**src/rtl/controller_scratchpad_multi_if.sv**
```systemverilog
// OBI request/response interfaces for the
// scratchpad controller register port.
interface obi_req_if;
  logic        req;
  logic        we;
  logic [3:0]  be;
  logic [31:0] addr;
  logic [31:0] wdata;
  logic        gnt;

  modport slave (
    input  req, we, be, addr, wdata,
    output gnt
  );

  modport master (
    output req, we, be, addr, wdata,
    input  gnt
  );
endinterface

interface obi_rsp_if;
  logic        rvalid;
  logic [31:0] rdata;

  modport master (
    output rvalid, rdata
  );

  modport slave (
    input rvalid, rdata
  );
endinterface

```
**src/rtl/controller_scratchpad_multi.sv**
```systemverilog
// Multi-core clock-enable / reset controller
// with OBI register port and timed reset pulses.
module controller_scratchpad_multi #(
  parameter int unsigned NUM_CORES        = 4,
  parameter int unsigned RST_PULSE_CYCLES = 16
) (
  input  logic                 clk_i,
  input  logic                 rst_ni,
  obi_req_if.slave             regs_req,
  obi_rsp_if.master            regs_rsp,
  output logic [NUM_CORES-1:0] clk_core_en_o,
  output logic [NUM_CORES-1:0] rst_n_core_o
);

  localparam int unsigned CW = $clog2(RST_PULSE_CYCLES + 1);
  localparam int unsigned PW = 32 - NUM_CORES;

  typedef enum logic {IDLE, RESP} state_e;

  state_e state_q, state_d;

  logic                 we_q;
  logic [3:0]           be_q;
  logic [2:0]           idx_q;
  logic [31:0]          wdata_q;

  logic [NUM_CORES-1:0] clk_en_q;
  logic [NUM_CORES-1:0] rst_n_q;
  logic [NUM_CORES-1:0] pmask_q;
  logic [31:0]          scratch_q;
  logic [CW-1:0]        cnt_q;
  logic                 dropped_q;

  logic                 busy;
  logic [31:0]          bm;
  logic [NUM_CORES-1:0] m;
  logic                 wr;
  logic                 pulse_wr;
  logic                 pulse_go;
  logic                 pulse_drop;
  logic                 drop_clr;
  logic [31:0]          rd_val;
  logic                 unused_addr;

  assign unused_addr = ^{regs_req.addr[31:5], regs_req.addr[1:0]};

  assign busy = (cnt_q != '0);
  assign bm   = {{8{be_q[3]}}, {8{be_q[2]}},
                 {8{be_q[1]}}, {8{be_q[0]}}};
  assign m    = wdata_q[NUM_CORES-1:0] & bm[NUM_CORES-1:0];

  assign wr         = (state_q == RESP) & we_q;
  assign pulse_wr   = wr & (idx_q == 3'd2) & (m != '0);
  assign pulse_go   = pulse_wr & ~busy;
  assign pulse_drop = pulse_wr & busy;
  assign drop_clr   = wr & (idx_q == 3'd3)
                    & be_q[3] & wdata_q[31];

  // handshake state register
  always_ff @(posedge clk_i or negedge rst_ni) begin
    if (!rst_ni) state_q <= IDLE;
    else         state_q <= state_d;
  end

  // accept in IDLE, answer for one cycle in RESP
  always_comb begin
    state_d = state_q;
    unique case (state_q)
      IDLE:    if (regs_req.req) state_d = RESP;
      RESP:    state_d = IDLE;
      default: state_d = IDLE;
    endcase
  end

  // handshake outputs; rdata only carries reads
  always_comb begin
    regs_req.gnt    = 1'b0;
    regs_rsp.rvalid = 1'b0;
    regs_rsp.rdata  = '0;
    unique case (state_q)
      IDLE: regs_req.gnt = regs_req.req;
      RESP: begin
        regs_rsp.rvalid = 1'b1;
        if (!we_q) regs_rsp.rdata = rd_val;
      end
      default: ;
    endcase
  end

  // read mux, zero-extended core registers
  always_comb begin
    rd_val = '0;
    case (idx_q)
      3'd0:    rd_val = {{PW{1'b0}}, clk_en_q};
      3'd1:    rd_val = {{PW{1'b0}}, rst_n_q};
      3'd2:    rd_val = {{PW{1'b0}}, pmask_q};
      3'd3:    rd_val = {dropped_q, 30'd0, busy};
      3'd4:    rd_val = scratch_q;
      default: rd_val = '0;
    endcase
  end

  // capture the request at grant
  always_ff @(posedge clk_i or negedge rst_ni) begin
    if (!rst_ni) begin
      we_q    <= 1'b0;
      be_q    <= '0;
      idx_q   <= '0;
      wdata_q <= '0;
    end else if (state_q == IDLE && regs_req.req) begin
      we_q    <= regs_req.we;
      be_q    <= regs_req.be;
      idx_q   <= regs_req.addr[4:2];
      wdata_q <= regs_req.wdata;
    end
  end

  // byte-lane-masked register writes
  always_ff @(posedge clk_i or negedge rst_ni) begin
    if (!rst_ni) begin
      clk_en_q  <= '0;
      rst_n_q   <= '0;
      scratch_q <= '0;
    end else if (wr) begin
      if (idx_q == 3'd0)
        clk_en_q <= (clk_en_q & ~bm[NUM_CORES-1:0])
                  | (wdata_q[NUM_CORES-1:0] & bm[NUM_CORES-1:0]);
      if (idx_q == 3'd1)
        rst_n_q <= (rst_n_q & ~bm[NUM_CORES-1:0])
                 | (wdata_q[NUM_CORES-1:0] & bm[NUM_CORES-1:0]);
      if (idx_q == 3'd4)
        scratch_q <= (scratch_q & ~bm) | (wdata_q & bm);
    end
  end

  // pulse counter and mask; mask clears as count hits 0
  always_ff @(posedge clk_i or negedge rst_ni) begin
    if (!rst_ni) begin
      cnt_q   <= '0;
      pmask_q <= '0;
    end else if (pulse_go) begin
      cnt_q   <= CW'(RST_PULSE_CYCLES);
      pmask_q <= m;
    end else if (busy) begin
      cnt_q <= cnt_q - CW'(1);
      if (cnt_q == CW'(1)) pmask_q <= '0;
    end
  end

  // sticky drop flag; a new drop beats a W1C clear
  always_ff @(posedge clk_i or negedge rst_ni) begin
    if (!rst_ni)         dropped_q <= 1'b0;
    else if (pulse_drop) dropped_q <= 1'b1;
    else if (drop_clr)   dropped_q <= 1'b0;
  end

  assign rst_n_core_o  = rst_n_q  & ~({NUM_CORES{busy}} & pmask_q);
  assign clk_core_en_o = clk_en_q |  ({NUM_CORES{busy}} & pmask_q);

endmodule

```
**src/flat_wrapper.sv**
```systemverilog
// flat-port wrapper written by rule: the top's interface ports become plain ports
module controller_scratchpad_multi_flat 
#(
  parameter int unsigned NUM_CORES        = 4,
  parameter int unsigned RST_PULSE_CYCLES = 16
)
  (clk_i, rst_ni, clk_core_en_o, rst_n_core_o, regs_req_req, regs_req_we, regs_req_be, regs_req_addr, regs_req_wdata, regs_req_gnt, regs_rsp_rvalid, regs_rsp_rdata);
  obi_req_if regs_req_i ();
  obi_rsp_if regs_rsp_i ();
  input  logic clk_i;
  input  logic rst_ni;
  output logic [NUM_CORES-1:0] clk_core_en_o;
  output logic [NUM_CORES-1:0] rst_n_core_o;
  input wire logic [$bits(regs_req_i.req)-1:0] regs_req_req;
  input wire logic [$bits(regs_req_i.we)-1:0] regs_req_we;
  input wire logic [$bits(regs_req_i.be)-1:0] regs_req_be;
  input wire logic [$bits(regs_req_i.addr)-1:0] regs_req_addr;
  input wire logic [$bits(regs_req_i.wdata)-1:0] regs_req_wdata;
  output wire logic [$bits(regs_req_i.gnt)-1:0] regs_req_gnt;
  output wire logic [$bits(regs_rsp_i.rvalid)-1:0] regs_rsp_rvalid;
  output wire logic [$bits(regs_rsp_i.rdata)-1:0] regs_rsp_rdata;
  assign regs_req_i.req = regs_req_req;
  assign regs_req_i.we = regs_req_we;
  assign regs_req_i.be = regs_req_be;
  assign regs_req_i.addr = regs_req_addr;
  assign regs_req_i.wdata = regs_req_wdata;
  assign regs_req_gnt = regs_req_i.gnt;
  assign regs_rsp_rvalid = regs_rsp_i.rvalid;
  assign regs_rsp_rdata = regs_rsp_i.rdata;
  controller_scratchpad_multi #(.NUM_CORES(NUM_CORES), .RST_PULSE_CYCLES(RST_PULSE_CYCLES)) u_core (.clk_i(clk_i), .rst_ni(rst_ni), .regs_req(regs_req_i), .regs_rsp(regs_rsp_i), .clk_core_en_o(clk_core_en_o), .rst_n_core_o(rst_n_core_o));
endmodule
```
**config.mk**
```make
export PLATFORM = ihp-sg13g2
export DESIGN_NAME = controller_scratchpad_multi_flat
export DESIGN_NICKNAME = d
export VERILOG_FILES = /design/src/rtl/controller_scratchpad_multi_if.sv /design/src/rtl/controller_scratchpad_multi.sv /design/src/flat_wrapper.sv
export SDC_FILE = /design/constraint.sdc
export NUM_CORES = 1
export LEC_CHECK = 0
export ABC_CLOCK_PERIOD_IN_PS = 1800
export BUFFER_PORTS_ARGS = -buffer_cell sg13g2_buf_2
export CORE_UTILIZATION = 57
export CTS_BUF_LIST = sg13g2_buf_16
export DETAILED_ROUTE_END_ITERATION = 10
export HOLD_SLACK_MARGIN = 0.02
export PLACE_DENSITY = 0.86
export SLEW_MARGIN = 20
export SYNTH_ARGS = -nofsm -noshare
export SYNTH_HDL_FRONTEND = slang
export SYNTH_SLANG_ARGS = --single-unit
export TNS_END_PERCENT = 100
```
**constraint.sdc**
```tcl
create_clock -name clk_i -period 1.8 [get_ports clk_i]
set_clock_uncertainty 0.15 [all_clocks]
set_input_delay 0.18 -clock clk_i [delete_from_list [all_inputs] [get_ports clk_i]]
set_output_delay 0.18 -clock clk_i [all_outputs]
set_load 0.02 [all_outputs]
```
==> results of run 1 <==
logic make-up (layout without fill, tap and decap cells):
family	Yosys count	in the layout	synth area share
AOI/OAI and AO/OA	31	31	0.0421
buffers and inverters	26	182	0.0401
and+or+nand+nor	77	77	0.101
muxes	84	84	0.208
DFF	91	91	0.608
stage by stage:
step,hold slack [ns],utilization,area (µm²),instances
global route,0.0208,0.767,9490,465
finish,0.0332,0.767,9490,465
CTS,0.0240,0.767,9490,465
floorplan,0.113,-,7330,309
detailed placement,0.142,0.655,8100,407
global placement,0.127,0.655,8100,407
power groups by stage:
stage                     combinational, mW  sequential, mW  clock (mW)
after floorplan                       0.579            3.58           0
after global placement                0.737            3.66           0
after detailed placement              0.770            3.67           0
after CTS                             0.825            3.66        1.98
after global routing                  0.901            3.71        2.06
final                                 0.829            3.66        1.96
sequential cells by signal, summed over array words and instances, names as in the netlist:
register and flops:
u_core.clk_en_q 4, u_core.we_q 1, u_core.pmask_q 4, u_core.state_q 1, u_core.dropped_q 1, u_core.rst_n_q 4
u_core.cnt_q 5, u_core.idx_q 3, u_core.be_q 4, u_core.wdata_q 32, u_core.scratch_q 32
critical path, stage by stage, from the launching register on:
cell and delay (ns):
dfrbpq_1 0.25, nand2b_2 0.15, nor3_2 0.26, buf_1 0.23
and2_1 0.14, buf_2 0.11
cell type report:
| type | instances | area, µm² |
|---|---|---|
| Inverter | 10 | 54.4 |
| Timing Repair Buffer | 150 | 1600 |
| Clock inverter | 5 | 27.2 |
| Fill cell | 443 | 2880 |
| Sequential cell | 91 | 4460 |
| Multi-Input combinational cell | 192 | 2580 |
| Clock buffer | 17 | 771 |
synth_stat cells, drive strengths merged:
master,number,area share
a21o,4,0.0069
a21oi,8,0.011
a22oi,4,0.0059
and2,33,0.041
and3,2,0.0035
and4,1,0.0022
buf,16,0.033
dfrbpq,91,0.61
inv,10,0.0074
mux2,84,0.21
nand2,7,0.0074
nand2b,5,0.0077
nand3,10,0.012
nand4,1,0.0015
nor2,5,0.0054
nor2b,6,0.0079
nor3,4,0.0079
o21ai,15,0.019
or2,2,0.0025
or4,1,0.0020
how the worst min path moves through the flow:
| stage | to | slack, ns | depth (start not counted) |
|---|---|---|---|
| floorplan | u_core.dropped_q$_DFFE_PN0P_ | 0.11 | 2 |
| global placement | u_core.dropped_q$_DFFE_PN0P_ | 0.13 | 2 |
| detailed placement | u_core.cnt_q[0]$_DFFE_PN0P_ | 0.14 | 1 |
| CTS | u_core.we_q$_DFFE_PN0P_ | 0.02 | 2 |
| global route | u_core.be_q[0]$_DFFE_PN0P_ | 0.02 | 2 |
| finish | u_core.we_q$_DFFE_PN0P_ | 0.03 | 2 |
per-layer routing:
layer | up-vias | share of wire
Metal2 | 1299 | 0.56
Metal4 | 2 | 0.029
Metal5 | - | 0.00030
Metal3 | 53 | 0.41
Metal1 | 1460 | -
cells in the final DEF, fill, tap and decap left out, types with 3 or more instances in the layout:
cell type,count
dfrbpq_1,91
buf_2,85
mux2_1,83
dlygate4sd3_1,36
and2_1,33
buf_1,26
buf_16,17
inv_1,15
o21ai_1,15
nand3_1,10
a21oi_1,7
nand2_1,6
nor2b_1,5
a22oi_1,4
nor2_1,4
a21o_1,4
nor3_2,3
nand2b_1,3
timing repair:
item	in CTS	in global routing
endpoints found under the hold margin	36	0
hold buffers	36	0
setup endpoints to repair	0	4
resized for setup	0	0
==> impl_metrics.tcl, run 1 <==
set metrics [dict create \
    period_share 0.941 \
    dp_hpwl_um 9460 \
    power.clock.fraction 0.304 \
    placement.setup.worst_slack_ns 0.336 \
    seq_power_share 0.567 \
    globalRoute.busiestLayer "Metal2" \
    endpoint "regs_rsp_rdata[16]" \
    routability_driven_placement_congestion_ratio 0.538 \
    nNetsFinal 534 \
    grt_start_max_net_pins 17 \
    cts-htree-levels 4 \
    p_leak_nw 273 \
    avgViaCountPerCell 6.05 \
    cts_max_path_buffers 2 \
    vias_in_the_first_global_route 3037 \
    synth_cell_types 29 \
    grtUsageTotal 0.0858 \
    cp_startpoint_kind "register" \
    power.combinational.fraction 0.129 \
    grt.metal4_usage 0.00273 \
    metal2Wirelength_um 7550 \
    synth_area_um2 7330 \
    drv_fanout 1 \
    regToRegStartpoint "u_core.state_q$_DFF_PN0_" \
    globalRoutemetal2Util 0.227 \
    global_route.usage.metal3 0.126 \
    globalRoute.totalOverflow 0 \
    drive_gt1_frac 0.249 \
    ios 114 \
    floorplan.die.width_um 148 \
    violations "fanout limit" \
    postSynthCellCount 309 \
    r2r_cells 4 \
    cts_buffers 17 \
    tritoncts "built" \
    synth_area_per_cell_um2 23.7 \
    drt_pre_antenna_iters 4 \
    drt_drc_violations_left 0 \
    rsz0062_at_grt "false" \
    fmax_mhz 590 \
    critical_path_type "reg2out" \
    synth_warnings 1 \
    capturing_element_type_of_the_critical_path "output port" \
    cp.arrival_ns 1.36 \
    report.final.slew_viol_count 0 \
    timing.final.setup_violations 0 \
    metal3_wirelength_um 5480 \
    hold_path.startpoint "regs_req_we" \
    clk_latency_ns 0.21 \
    setup.reg_to_reg.worst_slack_ns 0.48 \
    cts_setup_buffers 0 \
    netSwitchingPower_mw 1.17 \
    starting_density_of_the_core 0.593 \
    placement_rows 29 \
    max_cap_violations 0 \
    vias 2814 \
    num_tap_cells 0 \
    highest_ir_drop_seen_on_vdd_mv 5.69 \
    hold_path_class "in2reg" \
    flops_latches_synth 91 \
    io_buffer_count 84 \
    final-hold-violation-count 0 \
    pwr_density_cell_nw_per_um2 679 \
    synthesis.nets 381 \
    grt_first_pass_wirelength_um 21000 \
    route.final.wire_length_um 13400 \
    final.min_clock_period_ns 1.69 \
    diodes 0 \
    critical_path_required_ns 1.47 \
    critPathLaunch "u_core.state_q$_DFF_PN0_" \
    core_um2 12400 \
    worst-slew-pin-transition_ns 0.378 \
    power.share.switching 0.181 \
    wl_per_cell_um 28.8 \
    max-slew-margin-rel 0.849 \
    timing.setup.tns_ns 0 \
    path_max_fanout 8 \
    die_area_um2 22000 \
    initialDrtViolationCount 159 \
    status "complete, but fails checks" \
    reg2reg_to "u_core.wdata_q[18]$_DFFE_PN0P_" \
    clock_tree.root_cell "buf_16" \
    antenna_found_initial 0 \
    fin_worst_setup_slack_ns 0.106 \
    layout_area_overhead_pct 29.5 \
    tritoncts_num_sinks 91 \
    die_height_um 148 \
    cellInternalPower_mw 5.28 \
    drt.antenna.violating_nets 0 \
    report.power.total_mw 6.44 \
    routed-wl-metal4_um 385 \
    clk_pin_slew_worst_paths_ns 0.02 \
    synth_seq_area_share 0.608 \
]
No activity file was read; power rests on OpenSTA's default activity.
==> inputs of run 2 (changes only) <==
- ABC_CLOCK_PERIOD_IN_PS: 1800 -> 2050
- CAP_MARGIN: default -> 40
- clock period: 1.8 -> 2.05 ns (I/O delays scaled with it)
==> impl_metrics.tcl, run 2 (same netlist as run 1, synthesis figures left out) <==
set metrics [dict create \
    status "complete, but fails checks" \
    violations "fanout limit" \
    final-hold-violation-count 0 \
    hold_path_class "in2reg" \
    timing.final.setup_violations 0 \
    layout.cells.most_common "dfrbpq_1" \
    worstHoldEndpoint "u_core.wdata_q[9]$_DFFE_PN0P_" \
    clock_tree.root_cell "buf_16" \
    drt_drc_violations_left 0 \
    route.final.wire_length_um 12600 \
    ios 114 \
    capturing_element_type_of_the_critical_path "output port" \
    antenna_found_initial 0 \
    critical_path_required_ns 1.69 \
    die_height_um 148 \
    fmax_mhz 583 \
    pwr_density_cell_nw_per_um2 623 \
    drive_gt1_frac 0.266 \
    wl_per_cell_um 28.9 \
    timing.setup.tns_ns 0 \
    grtUsageTotal 0.0804 \
    cts_repair_resize_count 0 \
    power.share.switching 0.180 \
    drt.antenna.violating_nets 0 \
    highest_ir_drop_seen_on_vdd_mv 15.5 \
    netSwitchingPower_mw 1.01 \
    reg2reg_to "u_core.wdata_q[0]$_DFFE_PN0P_" \
    timing.hold.worst_path_depth 2 \
    power.combinational.fraction 0.121 \
    globalRoute.totalOverflow 0 \
    grt_start_max_net_pins 17 \
    reg_top3 "u_core.scratch_q x32, u_core.wdata_q x32, u_core.cnt_q x5" \
    period_share 0.837 \
    vias 2624 \
    initialDrtViolationCount 92 \
    grt_first_pass_wirelength_um 19700 \
    final_core_util 0.729 \
    starting_density_of_the_core 0.593 \
    clk_pin_slew_worst_paths_ns 0.02 \
    worst-slew-pin-transition_ns 0.444 \
    regToRegStartpoint "u_core.state_q$_DFF_PN0_" \
    max-slew-margin-rel 0.823 \
    die_area_um2 22000 \
    nNetsFinal 505 \
    vias_in_the_first_global_route 2851 \
    diodes 0 \
    r2r_cells 4 \
    setup.reg_to_reg.worst_slack_ns 0.52 \
    tritoncts_num_sinks 91 \
    critical_path_type "reg2out" \
    clk_latency_ns 0.21 \
    max_cap_violations 0 \
    final.min_clock_period_ns 1.72 \
    placement_rows 29 \
    cp_startpoint_kind "register" \
    cts_setup_buffers 0 \
    cts_max_path_buffers 2 \
    floorplan.die.width_um 148 \
    cts-hold-fix-buffers 10 \
    report.final.slew_viol_count 0 \
    dp_hpwl_um 9310 \
    p_leak_nw 287 \
    io_buffer_count 84 \
    path_max_fanout 7 \
    tritoncts "built" \
    cp.arrival_ns 1.36 \
    seq_power_share 0.572 \
    cellInternalPower_mw 4.60 \
    routability_driven_placement_congestion_ratio 0.523 \
    num-fill-cells 506 \
    power.clock.fraction 0.307 \
    hold_path.startpoint "regs_req_wdata[9]" \
    num_tap_cells 0 \
    cts-htree-levels 4 \
    rsz0062_at_grt "false" \
    avgViaCountPerCell 6.02 \
    core_um2 12400 \
    drv_fanout 1 \
    layout.cells.most_common_list "dfrbpq_1 (91), buf_2 (88), mux2_1 (83)" \
    cts_buffers 17 \
    drt_pre_antenna_iters 4 \
    layout_area_overhead_pct 23.0 \
]
==> run 2: changes by cell type in the layout (fill, tap and decap cells not counted) <==
| cell | change |
|---|---|
| buf_4 | -2 |
| buf_2 | +3 |
| dlygate4sd3_1 | -26 |
| buf_1 | -3 |
| buf_8 | -1 |
==> run 2: metrics by stage <==
step                      worst slack, ns  power, mW  cell area, µm²  hold WS, ns  std cells
after CTS                           0.293       5.63            9020       0.0218        436
after detailed placement            0.527       3.89            8050        0.133        404
after global placement              0.506       3.86            8050        0.130        404
final                               0.334       5.61            9020       0.0373        436
after global routing                0.159       5.79            9020       0.0208        436
after floorplan                     0.787       3.65            7330        0.113        309
==> run 2: final cells by class <==
| cell class | instances | area [µm²] | share of cell area |
|---|---|---|---|
| clock buffer | 17 | 771 | 0.0855 |
| sequential | 91 | 4460 | 0.494 |
| timing repair buffer | 121 | 1130 | 0.125 |
| clock inverter | 5 | 27.2 | 0.00302 |
| inverter | 10 | 54.4 | 0.00604 |
| multi-input combinational | 192 | 2580 | 0.286 |
==> run 2: worst max-delay path by stage <==
stage / start / to / cells past startpoint
3_3_place_gp: u_core.state_q$_DFF_PN0_ / regs_rsp_rdata[26] / 5
4_1_cts: u_core.state_q$_DFF_PN0_ / regs_rsp_rdata[26] / 5
2_1_floorplan: u_core.state_q$_DFF_PN0_ / regs_rsp_rdata[10] / 4
6_report: u_core.state_q$_DFF_PN0_ / regs_rsp_rdata[26] / 5
5_1_grt: u_core.state_q$_DFF_PN0_ / regs_rsp_rdata[26] / 5
3_5_place_dp: u_core.state_q$_DFF_PN0_ / regs_rsp_rdata[26] / 5
==> run 2: power by group through the flow <==
stage	Combinational [mW]	Sequential [mW]	Clock (mW)
final	0.680	3.21	1.72
after detailed placement	0.665	3.23	0
after global routing	0.744	3.25	1.79
after global placement	0.637	3.22	0
after CTS	0.681	3.22	1.74
after floorplan	0.508	3.14	0
==> run 2: routing by layer <==
layer,routed length [µm],vias up,global-route usage,part of all wire
Metal5,0,-,0,0
Metal4,290,0,0.00126,0.023
Metal3,5340,42,0.122,0.42
Metal2,6980,1184,0.208,0.55
Metal1,-,1398,-,-
==> run 2: worst max-delay path, cell delays in order (launching register included) <==
cell      delay [ns]
dfrbpq_1        0.26
nand2b_2        0.14
nor3_2          0.28
buf_1           0.23
and2_1          0.14
buf_2           0.10
==> inputs of run 3 (changes only) <==
- ABC_AREA: default -> 1
- ABC_CLOCK_PERIOD_IN_PS: 2050 -> 1400
- CORE_UTILIZATION: 57 -> 48
- PLACE_DENSITY: 0.86 -> 0.77
- clock period: 2.05 -> 1.4 ns (I/O delays scaled with it)
==> impl_metrics.tcl, run 3 <==
set metrics [dict create \
    drt_pre_antenna_iters 4 \
    clock_tree.root_cell "buf_16" \
    layout_area_overhead_pct 39.9 \
    hold_path_class "in2async" \
    final-hold-violation-count 0 \
    layout.cells.most_common "buf_2" \
    detailed_place.area_um2 8410 \
    final_core_util 0.689 \
    grtUsageTotal 0.0809 \
    synth_cell_types 22 \
    status "complete, but fails checks" \
    fin_worst_setup_slack_ns -0.00162 \
    timing.critical_path.slowest_stage_cell "dfrbpq_2" \
    die_height_um 159 \
    ios 114 \
    critPathLaunch "u_core.idx_q[0]$_DFFE_PN0P_" \
    core_um2 14900 \
    cts_max_path_buffers 2 \
    synth_comb_area_leader "simple AND/OR/NAND/NOR gates" \
    worst-slew-pin-transition_ns 0.236 \
    capturing_element_type_of_the_critical_path "output port" \
    reg_top3 "u_core.scratch_q x32, u_core.wdata_q x32, u_core.cnt_q x5" \
    regToRegStartpoint "u_core.idx_q[0]$_DFFE_PN0P_" \
    synth_simple_gate_area_frac 0.162 \
    layout.cells.most_common_list "buf_2 (91), dfrbpq_1 (87), nand2_1 (68)" \
    critical_path_required_ns 1.11 \
    setup.reg_to_reg.worst_slack_ns 0.07 \
    tritoncts "built" \
    max_cap_violations 0 \
    final.min_clock_period_ns 1.40 \
    initialDrtViolationCount 190 \
    drive_gt1_frac 0.259 \
    nNetsFinal 694 \
    max_stage_delay_ns 0.21 \
    num_tap_cells 0 \
    violations "fanout limit, setup timing" \
    cp_cell_sequence "nor3_2 > buf_2 > nand2_2 > o21ai_1 > nor2_1 > a21oi_2 > buf_8" \
    routability_driven_placement_congestion_ratio 0.534 \
    grt_first_pass_wirelength_um 23700 \
    netlist_top_cells_count "dfrbpq_1 (91), nand2_1 (70), inv_1 (64), o21ai_1 (53), nor3_1 (30)" \
    max-slew-margin-rel 0.906 \
    drv_fanout 1 \
    rsz0062_at_grt "true" \
    globalRoute.totalOverflow 0 \
    placement.setup.worst_slack_ns 0.146 \
    route.final.wire_length_um 15400 \
    whs_ns 0.0450 \
    grt_start_max_net_pins 17 \
    synth_area_per_cell_um2 17.1 \
    clk_latency_ns 0.21 \
    finish.cell_count_without_fillers 625 \
    cts-htree-levels 4 \
    vias 3650 \
    starting_density_of_the_core 0.493 \
    path_max_fanout 6 \
    p_leak_nw 385 \
    yosysMostFrequentCell "dfrbpq_1" \
    report.power.total_mw 8.33 \
    synth_seq_area_share 0.608 \
    report.final.slew_viol_count 0 \
    diodes 0 \
    highest_ir_drop_seen_on_vdd_mv 14.1 \
    io_buffer_count 84 \
    postSynthCellCount 429 \
    tritoncts_num_sinks 91 \
    drt_drc_violations_left 0 \
    post_synthesis_mux_area_share 0.0446 \
    num-fill-cells 637 \
    metal2Wirelength_um 8880 \
    clk_pin_slew_worst_paths_ns 0.02 \
    synth_xor_xnor_area_share 0 \
    avgViaCountPerCell 5.84 \
    wl_per_cell_um 24.6 \
    timing.setup.tns_ns -0.00162 \
    final_cell_area_um2 10200 \
    place_inst 550 \
    synth_largest_type_area_fraction 0.608 \
    vias_in_the_first_global_route 3629 \
    floorplan.die.width_um 159 \
    pwr_density_cell_nw_per_um2 813 \
    synth_area_um2 7330 \
    routed-wl-metal4_um 535 \
    placement_rows 32 \
    synth_compound_area_frac 0.115 \
    family_of_cells_with_the_greatest_summed_delay_on_the_critical_path "simple AND/OR/NAND/NOR gates" \
    die_area_um2 25100 \
    drt.antenna.violating_nets 0 \
    flops_latches_synth 91 \
    post-synth-top-area-cell "dfrbpq_1" \
    metal3_wirelength_um 5980 \
    cp.arrival_ns 1.11 \
    period_share 1.00 \
    synthesis.nets 501 \
    cp_startpoint_kind "register" \
    antenna_found_initial 0 \
    critical_path_type "reg2out" \
    cts_buffers 17 \
    timing.final.setup_violations 1 \
    fmax_mhz 713 \
    synth_area_leaders "dfrbpq_1 (61%), nand2_1 (6.9%), o21ai_1 (6.6%)" \
    synth-main-ff-cell "dfrbpq_1" \
    critPathBufInv 2 \
    synth_warnings 1 \
    dp_hpwl_um 10500 \
]
run 3: changes by cell type after synthesis, sizes merged, moves of 18 or more:
cell   delta
inv      +56
o21ai    +38
mux2     -66
a21oi    +18
nand2    +67
and2     -33
nor2     +21
nor3     +27
run 3: layout make-up:
class,instances,area [µm²],share of cell area
clock buffer,17,771,0.0752
clock inverter,5,27.2,0.00266
inverter,66,374,0.0365
multi-input combinational,255,2490,0.243
sequential,91,4470,0.436
timing repair buffer,191,2120,0.207
run 3: power breakdown:
group	total, mW	internal [mW]	switching (mW)
Combinational	1.20	0.530	0.666
Sequential	4.60	4.38	0.220
Clock	2.54	1.76	0.778
run 3: what timing repair did:
action,4_1_cts,5_1_grt
setup buffers,8,5
endpoints found under the hold margin,40,0
hold buffers,40,0
cloned,0,0
setup endpoints to repair,26,36
gates resized for setup,15,36
pin swaps,2,7
run 3: routing by layer:
layer	vias up	GRT usage	part of all wire
Metal2	1699	0.226	0.58
Metal5	-	0	0
Metal4	0	0.00321	0.035
Metal3	90	0.109	0.39
Metal1	1861	-	-
run 3: worst paths after layout:
| check | end | depth (start not counted) |
|---|---|---|
| max | regs_rsp_rdata[0] | 7 |
| min | u_core.scratch_q[4]$_DFFE_PN0P_ | 1 |
| max reg2reg | u_core.scratch_q[22]$_DFFE_PN0P_ | 9 |
| min reg2reg | u_core.cnt_q[0]$_DFFE_PN0P_ | 1 |
| max in group asynchronous | u_core.scratch_q[1]$_DFFE_PN0P_ | 3 |
| min in group clk_i | u_core.cnt_q[0]$_DFFE_PN0P_ | 1 |
run 3: cells by family after synthesis:
family                 Yosys count
buffers and inverters           83
AO/OA/AOI/OAI                   90
flip-flops                      91
multiplexers                    18
AND/OR/NAND/NOR                147
